## src/rtl/cdb_reservation_station.sv

```systemverilog
// ---------------------------------------------------------------------------
// cdb_reservation_station
//   Consumer end of the common data bus. Holds up to four issued instructions,
//   snoops the 16-bit cdb word for pending operands, dispatches ready entries
//   to a single ULA and frees an entry when its own result is broadcast.
//
//   Optional build macro: RS_OLDEST_FIRST_EN
//     defined   : per-entry 2-bit age, dispatch picks the oldest ready entry
//                 (ties to lowest index)
//     undefined : no age storage, lowest ready index wins
//
// Ports
//   clock, reset            posedge clock, synchronous active-high reset
//   issue_valid/ready       issue handshake; ready while a slot is free
//   issue_op/dest           opcode, one-hot destination {R0,R1,R2}
//   issue_vj/qj, vk/qk      operand values and tags {pending, ula_id, slot}
//   issue_slot              slot taken by an accepted issue (combinational)
//   cdb                     bus word {dest[2:0], slot[1:0], ula_id, data[9:0]}
//   exec_valid/ready        dispatch handshake to the ULA
//   exec_op/a/b/dest/slot   selected entry contents (0 when nothing ready)
//   busy_count              occupied entries, 0..4
// ---------------------------------------------------------------------------

// One reservation-station slot: operand capture, issue bypass, dispatch and
// retire flags.
module cdb_rs_entry #(
   parameter int OP_W = 3
) (
   input  logic            clock,
   input  logic            reset,
   input  logic            load,
   input  logic [OP_W-1:0] load_op,
   input  logic [2:0]      load_dest,
   input  logic [9:0]      load_vj,
   input  logic [3:0]      load_qj,
   input  logic [9:0]      load_vk,
   input  logic [3:0]      load_qk,
   input  logic            cdb_new,
   input  logic [2:0]      bc_tag,
   input  logic [9:0]      bc_data,
   input  logic            dispatch,
   input  logic            retire,
   output logic            busy,
   output logic            dispatched,
   output logic [OP_W-1:0] op,
   output logic [2:0]      dest,
   output logic [9:0]      vj,
   output logic [9:0]      vk,
   output logic            j_pend,
   output logic            k_pend
);

   logic [2:0] j_tag, k_tag;
   logic       j_hit, k_hit, load_j_hit, load_k_hit;

   assign j_hit      = cdb_new && busy && j_pend && (j_tag == bc_tag);
   assign k_hit      = cdb_new && busy && k_pend && (k_tag == bc_tag);
   // A tag arriving on the bus in the very cycle it is issued is taken as data.
   assign load_j_hit = cdb_new && load_qj[3] && (load_qj[2:0] == bc_tag);
   assign load_k_hit = cdb_new && load_qk[3] && (load_qk[2:0] == bc_tag);

   always_ff @(posedge clock) begin
      if (reset) begin
         busy       <= 1'b0;
         dispatched <= 1'b0;
         op         <= '0;
         dest       <= '0;
         vj         <= '0;
         vk         <= '0;
         j_pend     <= 1'b0;
         k_pend     <= 1'b0;
         j_tag      <= '0;
         k_tag      <= '0;
      end else if (load) begin
         // load only targets a free slot, so it never overlaps the busy paths
         busy       <= 1'b1;
         dispatched <= 1'b0;
         op         <= load_op;
         dest       <= load_dest;
         j_tag      <= load_qj[2:0];
         k_tag      <= load_qk[2:0];
         vj         <= load_j_hit ? bc_data : load_vj;
         j_pend     <= load_qj[3] && !load_j_hit;
         vk         <= load_k_hit ? bc_data : load_vk;
         k_pend     <= load_qk[3] && !load_k_hit;
      end else begin
         if (retire) begin
            busy       <= 1'b0;
            dispatched <= 1'b0;
         end
         if (dispatch) dispatched <= 1'b1;
         if (j_hit) begin
            vj     <= bc_data;
            j_pend <= 1'b0;
         end
         if (k_hit) begin
            vk     <= bc_data;
            k_pend <= 1'b0;
         end
      end
   end

endmodule

module cdb_reservation_station #(
   parameter logic ULA_ID = 1'b1,
   parameter int   OP_W   = 3
) (
   input  logic            clock,
   input  logic            reset,
   input  logic            issue_valid,
   output logic            issue_ready,
   input  logic [OP_W-1:0] issue_op,
   input  logic [2:0]      issue_dest,
   input  logic [9:0]      issue_vj,
   input  logic [3:0]      issue_qj,
   input  logic [9:0]      issue_vk,
   input  logic [3:0]      issue_qk,
   output logic [1:0]      issue_slot,
   input  logic [15:0]     cdb,
   output logic            exec_valid,
   input  logic            exec_ready,
   output logic [OP_W-1:0] exec_op,
   output logic [9:0]      exec_a,
   output logic [9:0]      exec_b,
   output logic [2:0]      exec_dest,
   output logic [1:0]      exec_slot,
   output logic [2:0]      busy_count
);

   localparam int NUM_ENT = 4;

   logic [NUM_ENT-1:0]           busy, dispatched, j_pend, k_pend;
   logic [NUM_ENT-1:0]           ready, load, dispatch, retire;
   logic [NUM_ENT-1:0][OP_W-1:0] e_op;
   logic [NUM_ENT-1:0][2:0]      e_dest;
   logic [NUM_ENT-1:0][9:0]      e_vj, e_vk;

   logic [15:0] cdb_last;
   logic        cdb_new;
   logic [2:0]  bc_tag;
   logic        issue_fire, exec_fire, any_ready;
   logic [1:0]  sel;

   // The bus holds its last word; only a changed word with a destination
   // counts as a broadcast, so a held word is acted on once.
   always_ff @(posedge clock) begin
      if (reset) cdb_last <= '0;
      else       cdb_last <= cdb;
   end

   assign cdb_new = (cdb != cdb_last) && (cdb[15:13] != 3'b000);
   assign bc_tag  = {cdb[10], cdb[12:11]};

   // lowest free slot; issue decisions use the pre-free state of this cycle
   always_comb begin
      logic found;
      found      = 1'b0;
      issue_slot = '0;
      for (int i = 0; i < NUM_ENT; i++) begin
         if (!busy[i] && !found) begin
            issue_slot = 2'(i);
            found      = 1'b1;
         end
      end
   end

   assign issue_ready = ~&busy;
   assign issue_fire  = issue_valid && issue_ready;

   always_comb begin
      for (int i = 0; i < NUM_ENT; i++)
         ready[i] = busy[i] && !dispatched[i] && !j_pend[i] && !k_pend[i];
   end

   assign any_ready = |ready;

`ifdef RS_OLDEST_FIRST_EN
   logic [NUM_ENT-1:0][1:0] age;
   logic [1:0]              sel_age;

   // strict '>' keeps the lower index on equal age
   always_comb begin
      logic found;
      found   = 1'b0;
      sel     = '0;
      sel_age = '0;
      for (int i = 0; i < NUM_ENT; i++) begin
         if (ready[i] && (!found || age[i] > sel_age)) begin
            sel     = 2'(i);
            sel_age = age[i];
            found   = 1'b1;
         end
      end
   end

   always_ff @(posedge clock) begin
      if (reset) begin
         age <= '0;
      end else if (issue_fire) begin
         for (int i = 0; i < NUM_ENT; i++) begin
            if (2'(i) == issue_slot)            age[i] <= 2'd0;
            else if (busy[i] && age[i] != 2'd3) age[i] <= age[i] + 2'd1;
         end
      end
   end
`else
   always_comb begin
      logic found;
      found = 1'b0;
      sel   = '0;
      for (int i = 0; i < NUM_ENT; i++) begin
         if (ready[i] && !found) begin
            sel   = 2'(i);
            found = 1'b1;
         end
      end
   end
`endif

   assign exec_valid = any_ready;
   assign exec_fire  = any_ready && exec_ready;
   assign exec_op    = any_ready ? e_op[sel]   : '0;
   assign exec_a     = any_ready ? e_vj[sel]   : '0;
   assign exec_b     = any_ready ? e_vk[sel]   : '0;
   assign exec_dest  = any_ready ? e_dest[sel] : '0;
   assign exec_slot  = any_ready ? sel         : '0;

   always_comb begin
      for (int i = 0; i < NUM_ENT; i++) begin
         load[i]     = issue_fire && (issue_slot == 2'(i));
         dispatch[i] = exec_fire && (sel == 2'(i));
         // only our ULA's result for an in-flight entry frees the slot
         retire[i]   = cdb_new && (cdb[10] == ULA_ID) && (cdb[12:11] == 2'(i))
                       && busy[i] && dispatched[i];
      end
   end

   always_comb begin
      busy_count = '0;
      for (int i = 0; i < NUM_ENT; i++)
         busy_count = busy_count + {2'b00, busy[i]};
   end

   for (genvar g = 0; g < NUM_ENT; g++) begin : g_ent
      cdb_rs_entry #(.OP_W(OP_W)) u_ent (
         .clock      (clock),
         .reset      (reset),
         .load       (load[g]),
         .load_op    (issue_op),
         .load_dest  (issue_dest),
         .load_vj    (issue_vj),
         .load_qj    (issue_qj),
         .load_vk    (issue_vk),
         .load_qk    (issue_qk),
         .cdb_new    (cdb_new),
         .bc_tag     (bc_tag),
         .bc_data    (cdb[9:0]),
         .dispatch   (dispatch[g]),
         .retire     (retire[g]),
         .busy       (busy[g]),
         .dispatched (dispatched[g]),
         .op         (e_op[g]),
         .dest       (e_dest[g]),
         .vj         (e_vj[g]),
         .vk         (e_vk[g]),
         .j_pend     (j_pend[g]),
         .k_pend     (k_pend[g])
      );
   end

endmodule

```

## config.mk

```make
export PLATFORM = ihp-sg13g2
export DESIGN_NAME = cdb_reservation_station
export DESIGN_NICKNAME = d
export VERILOG_FILES = /design/src/rtl/cdb_reservation_station.sv
export SDC_FILE = /design/constraint.sdc
export NUM_CORES = 1
export LEC_CHECK = 0
export ABC_AREA = 1
export BUFFER_PORTS_ARGS = -buffer_cell sg13g2_buf_2
export CAP_MARGIN = 10
export CORE_UTILIZATION = 55
export CTS_CLUSTER_SIZE = 8
export DETAILED_ROUTE_END_ITERATION = 8
export HOLD_SLACK_MARGIN = 0.15
export PLACE_DENSITY = 0.85
export SLEW_MARGIN = 15
export SYNTH_ARGS = -nofsm -noshare
export SYNTH_HDL_FRONTEND = slang
export SYNTH_HIERARCHICAL = 1
export SYNTH_SLANG_ARGS = --single-unit
```

## constraint.sdc

```tcl
create_clock -name clock -period 1.8 [get_ports clock]
set_clock_uncertainty 0.15 [all_clocks]
set_input_delay 0.09 -clock clock [delete_from_list [all_inputs] [get_ports clock]]
set_output_delay 0.09 -clock clock [all_outputs]
set_load 0.01 [all_outputs]
```

* Word-level counts from Yosys, hierarchy flattened
Index checks and enable logic that the tools add are counted.
W data, S select, Z words.
** Storage, ports and cells
- Register bits after elaboration :: 160
- Latch bits :: 0
- Memory bits (writable) :: 0
- ROM bits :: 0
- Input port bits :: 54
- Output and inout port bits :: 35
- Word-level logic and storage cells :: 253
- Memories kept :: 0
** Operators by class
- Add/subtract/negate cells :: 3
- $mul :: 0
- Divide/modulo/power cells :: 0
- $lt $le $gt $ge :: 1
- Equality and inequality tests :: 20
- Shifts and indexed selects :: 0
- Mux-type cells :: 71
- Bitwise logic cells :: 0
- Reductions and logical operators :: 117
** Operators by type and width (count)
- $mux W10 :: 22
- $logic_and A1 B1 Y1 :: 68
- $bmux W10 S2 :: 2
- $mux W1 :: 36
- $reduce_bool A2 Y1 :: 16
- $eq A3 B3 Y1 :: 10
- $logic_not A1 Y1 :: 23
- $ne A16 B16 Y1 :: 1
- $bmux W3 S2 :: 2
- $eq A2 B2 Y1 const B :: 6
- $mux W3 :: 4
- $mux W2 :: 5
- $reduce_or A2 Y1 :: 4
- $eq A2 B1 Y1 const B :: 3
- $logic_not A2 Y1 :: 3
- $reduce_and A4 Y1 :: 1
- $reduce_or A4 Y1 :: 1
- $add A2 B1 Y3 :: 1
- $add A3 B1 Y3 :: 1
- $lt A2 B3 Y1 const B :: 1
- $reduce_bool A3 Y1 :: 1
- $add A1 B1 Y2 :: 1

* Logic depth before layout (Yosys ltp)
- Depth after elaboration :: 17
- Mapped depth :: 16
- Mapped depth without buffers :: 15

* Hierarchy
The synthesis kept the hierarchy.
** Modules (own cells, without submodules)
- cdb_rs_entry :: instances 4, cells an instance 238, area each 3529.0 um^2, sequential area each 1763.6 um^2
- cdb_reservation_station :: instances 1, cells an instance 410, area each 3991.7 um^2, sequential area each 783.8 um^2

* Least setup slack after synthesis
No wires, ideal clock.
- Path type :: flip-flop to flip-flop
- Start :: register cdb_last[10]
- End :: register g_ent[2].u_ent.vk[7]
- Arrival time :: 1.218 ns
- Slack :: 0.308 ns
- Cell stages (with the launch flop) :: 16
- Period minus slack after synthesis :: 1.492 ns
- Cells stage by stage :: dfrbpq_1 -> inv_1 -> nand2_1 -> o21ai_1 -> nor2_1 -> nand2_1 -> nor2_1 -> nand2_1 -> and2_1 -> nand3_1 -> nor2_1 -> nand3_1 -> nand2_2 -> buf_8 -> o21ai_1 -> a21oi_1
** Between the ends
- Cells in the longest elaborated chain, start to end :: 6
** Ends and longest elaborated chain
- start: declaration :: line 139 : logic [15:0] cdb_last;
- start signal: assignment :: line 148 : if (reset) cdb_last <= '0;
- start signal: assignment :: line 149 : else cdb_last <= cdb;
- $ne A16 B16 Y1 (*) :: line 152 : assign cdb_new = (cdb != cdb_last) && (cdb[15:13] != 3'b000);
- $logic_and A1 B1 Y1 (*) :: line 152
- via cdb_new :: line 140 : logic cdb_new;
- $logic_and A1 B1 Y1, on equally long branches (2 in a row) :: line 60, 57
- $mux W10 / $logic_and A1 B1 Y1 (equally long branches) :: line 84, 57
- $mux W10 / $reduce_bool A2 Y1 (equally long branches)
- end signal: assignment :: line 84 : vk <= load_k_hit ? bc_data : load_vk;
- end signal: assignment :: line 97 : vk <= bc_data;
- end: declaration :: line 48 : output logic [9:0] vk,
Mark *: on every way through the listed nets, which the timed path passes. The rest lies on a longest branch.
A chain may end at the register's enable or synchronous reset.

* Final worst setup path
- Start :: input cdb[2]
- End :: register g_ent[2].u_ent.vk[5]
** Between the ends
- Cells in the longest elaborated chain, start to end :: 6
** Ends and longest elaborated chain
- start: declaration :: line 120 : input logic [15:0] cdb,
- $ne A16 B16 Y1 (*) :: line 152
- $logic_and A1 B1 Y1 (*) :: line 152
- via cdb_new :: line 140
- $logic_and A1 B1 Y1, on equally long branches (2 in a row) :: line 60, 57
- $mux W10 / $logic_and A1 B1 Y1 (equally long branches) :: line 84, 57
- $mux W10 / $reduce_bool A2 Y1 (equally long branches)
Marked as above.

==> results.sh <==
export IMPL_final_setup_worst_slack_ns=-0.126
export IMPL_maxSlewHeadroom_pct=90.8
export IMPL_crit_family="simple AND/OR/NAND/NOR gates"
export IMPL_grt_first_pass_wirelength_um=72500
export IMPL_hp_start="g_ent[0].u_ent/vj[5]"
export IMPL_cts_root_buf="buf_8"
export IMPL_violations="max-fanout violations, negative setup slack"
export IMPL_power_density_nw_per_um2=409
export IMPL_reg2reg_from="cdb_last[15]"
export IMPL_antenna_found_initial=0
export IMPL_grt_util_all_layers_pct=13.3
export IMPL_ys_ff_latch=160
export IMPL_fin_hold_ws_ns=0.154
export IMPL_grt_ovfl_total=0
export IMPL_clock_sinks=160
export IMPL_fillers=1222
export IMPL_place_gp_congestion=0.531
export IMPL_clk_latency_ns=0.38
export IMPL_path_buf_inv=5
export IMPL_worst_path_max_delay_cell="dlygate4sd3_1"
export IMPL_grt_max_degree=17
export IMPL_synth_simple_area_share_pct=21.4
export IMPL_p_int_mw=8.13
export IMPL_timing_rr_end="g_ent[2].u_ent/vk[8]"
export IMPL_status="finished with violations"
export IMPL_worstMarginPinSlew_ns=0.230
export IMPL_vias=11700
export IMPL_tap_cells=0
export IMPL_diodes=0
export IMPL_layout_common_cells="inv_1 (221), o21ai_1 (173), a21oi_1 (169)"
export IMPL_pwr_share_comb_pct=12.0
export IMPL_synth_top_flop_cell="dfrbpq_1"
export IMPL_p_leak_nw=681
export IMPL_die_h_um=216
export IMPL_hold_violations=0
export IMPL_layout_drive_gt1_share_pct=20.5
export IMPL_core_region_area_um2=32100
export IMPL_synth_xor_area_share_pct=4.57
export IMPL_cts_tree="done"
export IMPL_rrSetupSlack_ns=-0.13
export IMPL_vdd_ir_drop_max_v=0.00676
export IMPL_fin_crit_ns=1.93
export IMPL_yosys_area_top_type="dfrbpq_1"
export IMPL_fp_dieW_um=216
export IMPL_rows=47
export IMPL_yosys_top_cells_area="dfrbpq_1 (43%), a21oi_1 (9.6%), o21ai_1 (8.7%), inv_1 (7.0%), nand2_1 (6.3%)"
export IMPL_worstPathMaxFanout=7
export IMPL_final_common_cell="inv_1"
export IMPL_worstPathArrival_ns=2.02
export IMPL_syn_instance_count=1362
export IMPL_power_frac_clock_pct=38.3
export IMPL_syn_to_final_growth_pct=37.5
export IMPL_slew_violations=0
export IMPL_drc=0
export IMPL_initial_core_util_pct=56.3
export IMPL_io_pins=89
export IMPL_wl_um=52900
export IMPL_startpoint_type="primary input"
export IMPL_netlist_area_um2=18100
export IMPL_switching_share_pct=20.0
export IMPL_hpwl_um=33600
export IMPL_crit_cells=17
export IMPL_cts_made_buffers=49
export IMPL_layout_nets=1935
export IMPL_portBuffers=88
export IMPL_die_area_um2=46800
export IMPL_startpoint="cdb[2]"
export IMPL_yosysSeqAreaShare_pct=43.3
export IMPL_crit_chain="dlygate4sd3_1, buf_2, inv_1, o21ai_1, nor2_1, nand2_1, nor2_2, nand2_2, and2_2, buf_2, nand3_1, nor2_1, nand3_1, nand2_2, buf_8, o21ai_1, a21oi_1"
export IMPL_fin_crit_sh_pct=107
export IMPL_muxShareOfSynthArea_pct=0
export IMPL_rsz0062_at_grt="true"
export IMPL_synth_comb_area_leader="simple AND/OR/NAND/NOR gates"
export IMPL_critPathCapture="g_ent[2].u_ent/vk[5]"
export IMPL_yosys_warnings=7
export IMPL_wire_per_inst_um=28.2
export IMPL_fmax_ghz=0.519
export IMPL_finalSetupViolations=107
export IMPL_synth_avg_cell_area_um2=13.3
export IMPL_drt_iter0_drc=1282
export IMPL_max_stage_delay_ns=0.36
export IMPL_synth_compound_area_share_pct=18.6
export IMPL_ant_nets=0
export IMPL_hold_class="reg2reg"
export IMPL_synth_top_area_share_pct=43.3
export IMPL_path_clk_slew_ns=0.03
export IMPL_clockBufferDepth=3
export IMPL_end_kind="register"
export IMPL_drt_pass1_iterations=5
export IMPL_power_switching_mw=2.04
export IMPL_p_seq_share_pct=49.7
export IMPL_grt_pass1_vias=10500
export IMPL_h_tree_depth=5
export IMPL_vias_per_cell=6.23
export IMPL_criticalPathCategory="in2reg"
export IMPL_crit_required_ns=1.90
export IMPL_maxCapViolCount=0
export IMPL_synth_distinct_cells=24
export IMPL_drv_fanout=1
export IMPL_post_place_ws_ns=-0.0816
export IMPL_r2r_cells=15
-- cells in the mapped netlist (all sizes together), types with 5 or more instances --
master and n:
a21oi 195, buf 63, dfrbpq 160, inv 242, nand2 194, nand3 124
nor2 100, nor2b 20, nor3 25, o21ai 173, tiehi 5, xnor2 19
xor2 38
-- kinds of logic (layout without fill, tap and decap cells) --
| logic type | after synthesis | in the layout |
|---|---|---|
| xor gates and xnor gates | 57 | 57 |
| buffers and inverters | 305 | 667 |
| and+or+nand+nor | 467 | 467 |
| other | 5 | 160 |
| DFF | 160 | 160 |
| AOI/OAI and AO/OA | 368 | 368 |
-- layer usage --
layer / vias up / wire (um) / global-route usage, %
Metal5: - / 151 / 0
Metal4: 32 / 7620 / 2.21
Metal3: 959 / 19900 / 18.7
Metal2: 5337 / 25300 / 34.2
Metal1: 5383 / - / -
-- through the flow --
| stage | cell area [um^2] | std cells | utilization (%) | total power [mW] | TNS [ns] |
|---|---|---|---|---|---|
| after detailed placement | 20500 | 1692 | 63.8 | 5.98 | -1.35 |
| after floorplan | 19200 | 1517 | - | 5.63 | 0 |
| final | 24900 | 1879 | 77.4 | 10.2 | -4.91 |
| after global routing | 24900 | 1879 | 77.4 | 10.4 | -13.60 |
| after CTS | 23600 | 1829 | 73.5 | 9.96 | -0.0414 |
| after global placement | 20500 | 1692 | 63.8 | 5.95 | -0.00554 |
-- how the worst min path moves through the flow --
stage | endpoint | cells past startpoint
after global placement | cdb_last[13] | 3
after global routing | g_ent[2].u_ent/vk[9] | 4
final | g_ent[0].u_ent/vj[5] | 2
after detailed placement | cdb_last[13] | 3
after floorplan | cdb_last[11] | 1
after CTS | g_ent[3].u_ent/vj[9] | 2
-- power groups by stage --
stage | clock network, mW | registers, mW | logic [mW]
floorplan | 0 | 5.07 | 0.566
global placement | 0 | 5.08 | 0.869
detailed placement | 0 | 5.09 | 0.891
CTS | 3.87 | 5.05 | 1.04
global route | 4.06 | 5.06 | 1.31
finish | 3.90 | 5.05 | 1.22
-- worst register-to-register path, delay by kind of cell, from the launching register on --
family,cells,stage delay (ns)
flops,1,0.22
compound gates,3,0.29
simple gates,9,0.85
buf+inv,3,0.29
-- repair_timing --
action	in CTS	in global routing
setup buffers	15	52
endpoints found under the hold margin	160	0
setup endpoints to repair	65	123
cloned	0	0
hold buffers	74	0
resized for setup	72	149
pin swaps	18	89
-- flip-flops by register name, summed over array words and instances (netlist names), 12 cells and up --
signal	cells
g_ent.u_ent/dest	12
g_ent.u_ent/vk	40
g_ent.u_ent/k_tag	12
cdb_last	16
g_ent.u_ent/j_tag	12
g_ent.u_ent/vj	40
g_ent.u_ent/op	12
-- layout make-up --
class	instances	area, um^2	area share [%]
flip-flops and latches	160	7860	31.6
inverters	242	1380	5.53
repair buffers	376	4570	18.4
tie cells	160	1160	4.66
multi-input cells	892	8420	33.8
clock buffers	49	1500	6.04
Power figures use the tool's default switching activity.
